$ cat src/rtl/fetch_pkg.sv
// fetch_pkg: types and default widths shared by the fetch stage.
//   fetch_state_t : run-control state of the fetch unit
//   fetch_act_t   : what the fetch stage does this cycle, decided by
//                   pc_next_calc and acted on by the register file in fetch_unit
package fetch_pkg;

    localparam int PC_W_DEF    = 8;
    localparam int INSTR_W_DEF = 9;

    typedef enum logic [1:0] {
        IDLE,
        RUN,
        HALTED
    } fetch_state_t;

    typedef enum logic [2:0] {
        ACT_HOLD,
        ACT_START,
        ACT_HALT,
        ACT_STALL,
        ACT_BRANCH,
        ACT_SEQ
    } fetch_act_t;

endpackage

$ cat src/rtl/fetch_unit_pc_next_calc.sv
// pc_next_calc: combinational next-PC and action selection for the fetch unit.
//   state         : current run-control state
//   start/start_addr, stall, branch_*, halt, ir_valid : control inputs
//   pc, ir_pc     : current fetch address and address of the IR contents
//   act           : winning action for this cycle, in priority order
//   pc_next       : PC value to load at the next edge
//   wrap          : a sequential fetch is stepping from the top address to 0
import fetch_pkg::*;

module pc_next_calc #(
    parameter int PC_W = PC_W_DEF
) (
    input  fetch_state_t    state,
    input  logic            start,
    input  logic [PC_W-1:0] start_addr,
    input  logic            stall,
    input  logic            branch_taken,
    input  logic            branch_rel,
    input  logic [PC_W-1:0] branch_target,
    input  logic            halt,
    input  logic            ir_valid,
    input  logic [PC_W-1:0] pc,
    input  logic [PC_W-1:0] ir_pc,
    output fetch_act_t      act,
    output logic [PC_W-1:0] pc_next,
    output logic            wrap
);

    always_comb begin
        act     = ACT_HOLD;
        pc_next = pc;
        wrap    = 1'b0;
        case (state)
            IDLE, HALTED: begin
                if (start) begin
                    act     = ACT_START;
                    pc_next = start_addr;
                end
            end
            RUN: begin
                if (halt && ir_valid) begin
                    act = ACT_HALT;
                end else if (stall) begin
                    act = ACT_STALL;
                end else if (branch_taken && ir_valid) begin
                    act = ACT_BRANCH;
                    // A PC_W-bit add of the two's-complement offset equals the
                    // sign-extended sum taken mod 2^PC_W; carry-out is dropped.
                    pc_next = branch_rel ? (ir_pc + branch_target) : branch_target;
                end else begin
                    act     = ACT_SEQ;
                    pc_next = pc + PC_W'(1);
                    wrap    = (pc == {PC_W{1'b1}});
                end
            end
            default: ;
        endcase
    end

endmodule

$ cat src/rtl/fetch_unit.sv
// fetch_unit: instruction fetch stage in front of a combinational instruction memory.
//   clk, rst_n     : clock, synchronous active-low reset
//   start/start_addr : begin execution (accepted in IDLE/HALTED only)
//   stall          : freeze PC and IR
//   branch_taken/branch_rel/branch_target : taken branch resolved on the IR
//   halt           : IR holds a halt instruction
//   pc             : registered fetch address
//   instr_in       : memory data for pc
//   ir/ir_pc/ir_valid : registered instruction, its address, and liveness
//   done           : program halted
//   wrap_err       : sticky, sequential fetch wrapped past the top address
//
// state  | meaning
// IDLE   | out of reset, waiting for start
// RUN    | fetching one instruction per cycle
// HALTED | halt retired, done asserted, waiting for start
import fetch_pkg::*;

module fetch_unit #(
    parameter int PC_W     = PC_W_DEF,
    parameter int INSTR_W  = INSTR_W_DEF,
    parameter int RESET_PC = 0
) (
    input  logic               clk,
    input  logic               rst_n,
    input  logic               start,
    input  logic [PC_W-1:0]    start_addr,
    input  logic               stall,
    input  logic               branch_taken,
    input  logic               branch_rel,
    input  logic [PC_W-1:0]    branch_target,
    input  logic               halt,
    output logic [PC_W-1:0]    pc,
    input  logic [INSTR_W-1:0] instr_in,
    output logic [INSTR_W-1:0] ir,
    output logic [PC_W-1:0]    ir_pc,
    output logic               ir_valid,
    output logic               done,
    output logic               wrap_err
);

    fetch_state_t       state, state_nx;
    fetch_act_t         act;
    logic [PC_W-1:0]    pc_next;
    logic               wrap;

    logic [INSTR_W-1:0] ir_nx;
    logic [PC_W-1:0]    ir_pc_nx;
    logic               ir_valid_nx;
    logic               done_nx;
    logic               wrap_err_nx;

    pc_next_calc #(
        .PC_W (PC_W)
    ) u_pc_next_calc (
        .state         (state),
        .start         (start),
        .start_addr    (start_addr),
        .stall         (stall),
        .branch_taken  (branch_taken),
        .branch_rel    (branch_rel),
        .branch_target (branch_target),
        .halt          (halt),
        .ir_valid      (ir_valid),
        .pc            (pc),
        .ir_pc         (ir_pc),
        .act           (act),
        .pc_next       (pc_next),
        .wrap          (wrap)
    );

    always_comb begin
        state_nx    = state;
        ir_nx       = ir;
        ir_pc_nx    = ir_pc;
        ir_valid_nx = ir_valid;
        done_nx     = done;
        wrap_err_nx = wrap_err;
        case (act)
            ACT_START: begin
                state_nx    = RUN;
                ir_valid_nx = 1'b0;
                done_nx     = 1'b0;
                wrap_err_nx = 1'b0;
            end
            ACT_HALT: begin
                state_nx    = HALTED;
                ir_valid_nx = 1'b0;
                done_nx     = 1'b1;
            end
            // The word fetched alongside the branch is simply not captured.
            ACT_BRANCH: ir_valid_nx = 1'b0;
            ACT_SEQ: begin
                ir_nx       = instr_in;
                ir_pc_nx    = pc;
                ir_valid_nx = 1'b1;
                wrap_err_nx = wrap_err | wrap;
            end
            default: ;
        endcase
    end

    always_ff @(posedge clk) begin
        if (!rst_n) begin
            state    <= IDLE;
            pc       <= PC_W'(RESET_PC);
            ir       <= '0;
            ir_pc    <= '0;
            ir_valid <= 1'b0;
            done     <= 1'b0;
            wrap_err <= 1'b0;
        end else begin
            state    <= state_nx;
            pc       <= pc_next;
            ir       <= ir_nx;
            ir_pc    <= ir_pc_nx;
            ir_valid <= ir_valid_nx;
            done     <= done_nx;
            wrap_err <= wrap_err_nx;
        end
    end

endmodule

$ cat config.mk
export PLATFORM = asap7
export DESIGN_NAME = fetch_unit
export DESIGN_NICKNAME = d
export VERILOG_FILES = /design/src/rtl/fetch_pkg.sv /design/src/rtl/fetch_unit_pc_next_calc.sv /design/src/rtl/fetch_unit.sv
export SDC_FILE = /design/constraint.sdc
export NUM_CORES = 1
export LEC_CHECK = 0
export BUFFER_PORTS_ARGS = -buffer_cell BUFx2_ASAP7_75t_R
export CAP_MARGIN = 5
export CORE_ASPECT_RATIO = 1.1
export CORE_MARGIN = 1.2
export CORE_UTILIZATION = 54
export CORNER = BC
export DETAILED_ROUTE_END_ITERATION = 7
export PLACE_DENSITY = 0.82
export SYNTH_ARGS = -nofsm -noshare
export SYNTH_HDL_FRONTEND = slang
export SYNTH_SLANG_ARGS = --single-unit
$ cat constraint.sdc
# times in ps, capacitances in fF
create_clock -name clk -period 310 [get_ports clk]
set_input_delay 62 -clock clk [delete_from_list [all_inputs] [get_ports clk]]
set_output_delay 62 -clock clk [all_outputs]
set_load 3 [all_outputs]
==> results of run 1 <==
-- routing by layer --
layer,share of wire (%),up-vias,GRT usage [%],wire (um)
M5,6.0,0,2.982,36
M3,50,130,16.25,296
M2,36,1217,16.45,217
M6,0,0,0,0
M7,0,-,0,0
M1,-,934,-,-
M4,7.9,39,3.099,47
-- how the worst max path moves through the flow --
stage,startpoint,end,slack (ps),cells past startpoint
finish,ir_pc[0],pc[4],77,8
detailed placement,branch_target[0],pc[4],61,8
CTS,ir_pc[0],pc[4],78,8
floorplan,ir_pc[0],pc[4],73,8
global route,ir_pc[0],pc[4],71,8
global placement,branch_target[0],pc[4],63,8
-- registers in the layout (all words and copies together), names as in the netlist --
register / count
state: 1
wrap_err: 1
done: 1
ir_pc: 8
pc: 8
ir: 9
ir_valid: 1
-- cells by family after synthesis --
kind of cell	synth area share, %
XOR/XNOR	6.717
adder cells (fa/ha/maj)	2.506
flip-flops	29.07
buffers and inverters	9.524
AO/OA/AOI/OAI	33.18
AND/OR/NAND/NOR	19.00
-- stage by stage --
| step | util (%) | power, mW | instance area, um2 | cells | setup WS [ps] |
|---|---|---|---|---|---|
| finish | 68.95 | 0.3781 | 34.74 | 351 | 77.17 |
| global route | 68.95 | 0.3900 | 34.74 | 351 | 70.85 |
| CTS | 68.95 | 0.3797 | 34.74 | 351 | 78.20 |
| detailed placement | 67.71 | 0.2969 | 34.12 | 343 | 61.29 |
| global placement | 67.71 | 0.2963 | 34.12 | 343 | 62.80 |
| floorplan | - | 0.2706 | 29.09 | 240 | 72.82 |
-- layout make-up --
| cell class | count | area, um2 | area share (%) |
|---|---|---|---|
| clock inverter | 1 | 0.07290 | 0.2098 |
| sequential | 29 | 8.456 | 24.34 |
| timing repair buffer | 60 | 4.447 | 12.80 |
| clock buffer | 7 | 0.5540 | 1.595 |
| inverter | 39 | 1.779 | 5.120 |
| multi-input combinational | 161 | 17.86 | 51.41 |
| tap | 54 | 1.575 | 4.532 |
-- cell usage after synthesis (5+ instances only) --
cell type,instances
OAI21x1_ASAP7_75t_R,5
OA211x2_ASAP7_75t_R,27
INVx1_ASAP7_75t_R,36
NAND2x1_ASAP7_75t_R,30
AO21x1_ASAP7_75t_R,17
OA21x2_ASAP7_75t_R,16
NOR2x1_ASAP7_75t_R,5
DFFHQNx1_ASAP7_75t_R,29
BUFx2_ASAP7_75t_R,6
AND2x2_ASAP7_75t_R,12
XNOR2x2_ASAP7_75t_R,7
-- power groups by stage --
stage	Clock (mW)	Combinational [mW]	Sequential (mW)
after floorplan	0	0.101	0.169
after global placement	0	0.125	0.171
after detailed placement	0	0.126	0.171
after CTS	0.0877	0.126	0.166
after global routing	0.0916	0.132	0.167
final	0.0867	0.126	0.166
==> results.txt, run 1 <==
----------------------------------------------------
[Routing]
  Detailed-route wire length per cell ... 1.701 um
  Per-cell via count in the routed design ... 6.610
  Number of remaining DRC errors ... 0
  Sum of routed wire length over all layers ... 597 um
  Number of detailed-routing iterations run before antenna repair ... 4
  Iter 0 DRT Violations ... 42
  Detail Route Antenna Nets ... 0
  Vias after detailed routing ... 2320

[Critical path]
  Worst-path cell chain ... INVx1, AND2x2, FAx1, MAJx2, MAJx2, XNOR2x2, AND5x1, AO211x2
  Slack of the worst reg-to-reg path ... 77 ps
  Delay of the slowest cell on the worst path ... 48 ps
  Critical path arrival ... 262 ps
  Worst endpoint required time ... 339 ps
  Cells on worst reg2reg path ... 8
  Most frequent cell on the critical path ... MAJx2_ASAP7_75t_R
  End of the worst register-to-register path ... pc[4]
  Critical path's slowest cell ... DFFHQNx1_ASAP7_75t_R
  Largest fanout of any net on the critical path ... 4
  CP top delay family ... adder cells
  Worst Setup End Kind ... flip-flop
  Startpoint type of the worst setup path ... flip-flop
  R2r startpoint ... ir_pc[0]
  Type of the worst setup path ... flip-flop to flip-flop
  Buf+Inv Stages, Crit Path ... 1

[Layout]
  Relative area change from synthesis to final layout ... 19.45%
  Number of nets in the finished design ... 329
  Inserted Diodes ... 0
  Fraction of layout instances using a drive strength above 1 ... 49.49%
  Filler cells ... 300
  Highest-count cells in the layout ignoring fill and taps ... 65 x BUFx2_ASAP7_75t_R, 36 x INVx1_ASAP7_75t_R, 30 x NAND2x1_ASAP7_75t_R
  Commonest non-fill, non-tap cell in the layout ... BUFx2_ASAP7_75t_R

[Pwr]
  PwrDens ... 10880 nW/um2
  Worst IR Drop VDD ... 2.430 mV
  Static leakage power ... 21.27 nW
  Net Switching ... 0.1238 mW
  Internal power ... 0.2543 mW
  Logic pwr share ... 33.2%
  Clock network power share ... 22.9%
  Sequential fraction of design power ... 43.9%
  Switching part of the total power ... 32.74%

[Die]
  Die ar. ... 94.88 um2
  Initial core utilization ... 57.73%
  Io pins ... 60
  Die X ... 9.397 um
  Die Y ... 10.10 um
  Placement Rows ... 27
  Standard cell core area ... 50.39 um2

[Synthesis]
  Post-synthesis instance area ... 29.09 um2
  Post-synthesis cell type count ... 37
  Count of synthesis-stage warnings from yosys ... 1
  Sequential area share after synthesis ... 29.07%
  Number of nets produced by synthesis ... 273
  Synthesized netlist cell count ... 240
  Leading cell types by total area after synthesis ... DFFHQNx1_ASAP7_75t_R 29%, OA211x2_ASAP7_75t_R 11%, NAND2x1_ASAP7_75t_R 9.0%, OA21x2_ASAP7_75t_R 5.6%, INVx1_ASAP7_75t_R 5.4%
  Primary flip-flop cell chosen by synthesis mapping ... DFFHQNx1_ASAP7_75t_R
  Avg Cell Area, Syn ... 0.1212 um2
  Cell type with the highest aggregate area in the netlist ... DFFHQNx1_ASAP7_75t_R
  Post-synthesis async set-or-reset flop share ... 0%
  Post-synthesis register bit count ... 29
  Top cell type's share of synthesized area ... 29.07%

[Hold path]
  Type of the tightest min-delay check ... primary input to flip-flop
  Endpoint with the worst hold slack ... ir[7]
  Hold_sp ... instr_in[7]
  Hold-critical path depth ... 2

[GRT]
  Global-route wire length before repair ... 978 um
  GRT Overall Usage ... 7.982%
  Leftover overflow at the end of global routing ... 0
  Largest net degree at the start of global routing ... 29
  Via count of the first global-routing pass ... 2251

[Clocking]
  H-tree depth ... 2
  Cell at the root of the clock tree ... BUFx2_ASAP7_75t_R
  Skew-Pair Late Insertion Delay ... 37 ps
  Clock Pin Slew Worst Setup and Hold Paths ... 22 ps
  TritonCTS Buffers ... 5
  Number of clock sinks seen by CTS ... 29
  Post-CTS Resized ... 0
  Post-CTS Setup Repair Bufs ... 0
  Hold-fix buffers at CTS ... 0
  Deepest clock path buffer count ... 2
  TritonCTS clock tree ... done

[STA]
  Final clock period utilization by the worst path ... 75.11%
  Achievable Freq ... 4.295 GHz
  Setup total negative slack ... 0 ps
  Worst-Margin Slew ... 79.08 ps
  Number of pins with negative max-slew slack in the final report ... 0
  Setup Viol. Count Final ... 0
  Setup clock skew after layout ... 3.180 ps
  Worst-case hold slack ... 42.43 ps
  Max-slew headroom at the worst pin ... 75.29%
  Unrepaired setup endpoints after global routing ... no
  Total count of hold-check failures in the final report ... 0
  Final critical-path required period ... 232.8 ps

[Placed design]
  Port Buffers ... 59
  DPL Wire Length ... 475.2 um
  Placer congestion estimate ... 0.5123

[Flow run]
  Maxcap violations ... 0

[Status]
  Run status ... completed

----------------------------------------------------
(Power assumes the default switching activity.)
==> run 2: changes to the inputs <==
Clock period 310 ps to 230 ps, I/O delays scaled along.
==> results.txt, run 2 (synthesis results as in run 1) <==
----------------------------------------------------
[GRT]
  Global-route wire length before repair ... 983 um (+0.51%)
  Via count of the first global-routing pass ... 2317 (+2.9%)
  GRT Overall Usage ... 8.015% (+0.033 points)
  Leftover overflow at the end of global routing ... 0 (unchanged)
  Largest net degree at the start of global routing ... 25 (-14%)

[Critical path]
  Critical path's slowest cell ... DFFHQNx1_ASAP7_75t_R
  Worst endpoint required time ... 259 ps (-80 ps)
  Delay of the slowest cell on the worst path ... 44 ps (-5 ps)
  Worst setup path start ... ir_pc[0]
  Largest fanout of any net on the critical path ... 3 (-1)
  Slack of the worst reg-to-reg path ... 15 ps (-63 ps)
  End of the worst register-to-register path ... pc[4]
  Worst-path cell chain ... INVx2, AND2x2, FAx1, MAJx2, MAJx2, XNOR2x2, AND5x1, AO211x2
  Worst Setup End Kind ... flip-flop
  R2r startpoint ... ir_pc[0]
  Capturing instance or port of the critical path ... pc[4]
  Type of the worst setup path ... flip-flop to flip-flop
  Cells on worst reg2reg path ... 8 (unchanged)
  Startpoint type of the worst setup path ... flip-flop
  Critical path arrival ... 244 ps (-17 ps)
  Most frequent cell on the critical path ... MAJx2_ASAP7_75t_R

[Clocking]
  Post-CTS Resized ... 0 (unchanged)
  Deepest clock path buffer count ... 2 (unchanged)
  H-tree depth ... 2 (unchanged)
  Skew-Pair Late Insertion Delay ... 37 ps (about the same)
  Clock Pin Slew Worst Setup and Hold Paths ... 22 ps (about the same)
  Cell at the root of the clock tree ... BUFx2_ASAP7_75t_R
  TritonCTS Buffers ... 5 (unchanged)
  Number of clock sinks seen by CTS ... 29 (unchanged)
  Hold-fix buffers at CTS ... 0 (unchanged)
  Post-CTS Setup Repair Bufs ... 0 (unchanged)
  TritonCTS clock tree ... done

[Die]
  Standard cell core area ... 50.39 um2 (unchanged)
  Placement Rows ... 27 (unchanged)
  Die X ... 9.397 um (unchanged)
  Initial core utilization ... 57.73% (unchanged)
  Die Y ... 10.10 um (unchanged)
  Io pins ... 60 (unchanged)
  Die ar. ... 94.88 um2 (unchanged)

[Routing]
  Detail Route Antenna Nets ... 0 (unchanged)
  Per-cell via count in the routed design ... 6.613 (about the same)
  Number of remaining DRC errors ... 0 (unchanged)
  Iter 0 DRT Violations ... 46 (+9.5%)
  Vias after detailed routing ... 2374 (+2.3%)
  Number of detailed-routing iterations run before antenna repair ... 2 (-2)
  Sum of routed wire length over all layers ... 621 um (+4.0%)
  Detailed-route wire length per cell ... 1.730 um (+1.7%)

[Layout]
  Relative area change from synthesis to final layout ... 22.66%
  Multi-input logic area ... 17.86 um2 (unchanged)
  Commonest non-fill, non-tap cell in the layout ... BUFx2_ASAP7_75t_R
  Final core utilization ... 70.80% (+1.9 points)
  Largest registers in the final layout ... ir: 9 flops, ir_pc: 8 flops, pc: 8 flops
  Final instance area ... 35.68 um2 (+2.7%)
  Storage element area ... 8.456 um2 (unchanged)
  Inserted Diodes ... 0 (unchanged)
  Highest-count cells in the layout ignoring fill and taps ... 65 x BUFx2_ASAP7_75t_R, 35 x INVx1_ASAP7_75t_R, 30 x NAND2x1_ASAP7_75t_R
  Number of nets in the finished design ... 337 (+2.4%)
  Filler cells ... 290 (-3.3%)
  Fraction of layout instances using a drive strength above 1 ... 51.15% (+1.7 points)
  Register name with the most flops ... ir
  Max FFs per register ... 9 (unchanged)

[STA]
  Worst-Margin Slew ... 59.83 ps (-19.25 ps)
  Setup Viol. Count Final ... 0 (unchanged)
  Max-slew headroom at the worst pin ... 81.30% (+6.0 points)
  Final critical-path required period ... 215.5 ps (-17.37 ps)
  Setup clock skew after layout ... 3.302 ps (+0.1220 ps)
  Unrepaired setup endpoints after global routing ... no
  Worst-case hold slack ... 26.54 ps (-15.90 ps)
  Final clock period utilization by the worst path ... 93.68% (+19 points)
  Total count of hold-check failures in the final report ... 0 (unchanged)
  Number of pins with negative max-slew slack in the final report ... 0 (unchanged)
  Achievable Freq ... 4.641 GHz (+8.1%)
  Worst-case setup margin in the final layout ... 14.54 ps (-62.63 ps)

[Pwr]
  Static leakage power ... 22.28 nW (+4.7%)
  Overall power ... 0.5605 mW (+48%)
  Worst IR Drop VDD ... 3.531 mV (+45%)
  PwrDens ... 15710 nW/um2 (+44%)

[Hold path]
  Type of the tightest min-delay check ... primary input to flip-flop

[Flow run]
  Maxcap violations ... 0 (unchanged)

[Placed design]
  Placement Setup Slack ... -0.2874 ps (-61.58 ps)
  Area after detailed placement ... 34.77 um2 (+1.9%)
  Placer congestion estimate ... 0.5310 (+3.7%)
  Port Buffers ... 59 (unchanged)
  DPL Wire Length ... 490 um (+3.1%)

[Status]
  Run status ... completed

----------------------------------------------------
-- run 2: cell types whose count changed in the layout (fill, tap and decap cells not counted), sizes merged --
cell and change:
BUF +9, INV -1
-- run 2: where the power goes --
part	switching (mW)	total, mW	internal (mW)
clock	0.0686	0.162	0.0930
sequential	0.0149	0.223	0.208
combinational	0.0847	0.176	0.0911
-- run 2: critical path: cells and delay by family (launching register included) --
kind	cells	cell delay (ps)
XOR/XNOR	1	22
adder cells (fa/ha/maj)	3	66
buffers and inverters	1	8
flip-flops	1	44
AND/OR/NAND/NOR	2	49
AO/OA/AOI/OAI	1	17
-- run 2: cell type report --
| type | instances | share of cell area [%] |
|---|---|---|
| multi-input cells | 161 | 50.06 |
| flip-flops and latches | 29 | 23.70 |
| repair buffers | 68 | 14.26 |
| inverters | 39 | 5.027 |
| well taps | 54 | 4.414 |
| clock buffers | 8 | 2.534 |
-- run 2: metrics by stage --
step | cells | TNS (ps)
after floorplan | 240 | 0
after global placement | 351 | 0
after detailed placement | 351 | -0.2874
after CTS | 359 | 0
after global routing | 359 | 0
final | 359 | 0
-- run 2: worst min path at each step --
| stage | start | depth (start not counted) | endpoint |
|---|---|---|---|
| 6_report | instr_in[1] | 2 | ir[1] |
| 3_3_place_gp | wrap_err | 2 | wrap_err |
| 4_1_cts | instr_in[4] | 2 | ir[4] |
| 2_1_floorplan | pc[7] | 2 | pc[7] |
| 5_1_grt | instr_in[5] | 2 | ir[5] |
| 3_5_place_dp | wrap_err | 2 | wrap_err |
-- run 2: per-layer routing --
| layer | track usage, % | vias up | wire length, um |
|---|---|---|---|
| M1 | - | 949 | - |
| M4 | 3.616 | 39 | 55 |
| M3 | 16.72 | 132 | 312 |
| M7 | 0 | - | 0 |
| M2 | 15.60 | 1254 | 219 |
| M5 | 3.028 | 0 | 33 |
| M6 | 0 | 0 | 0 |
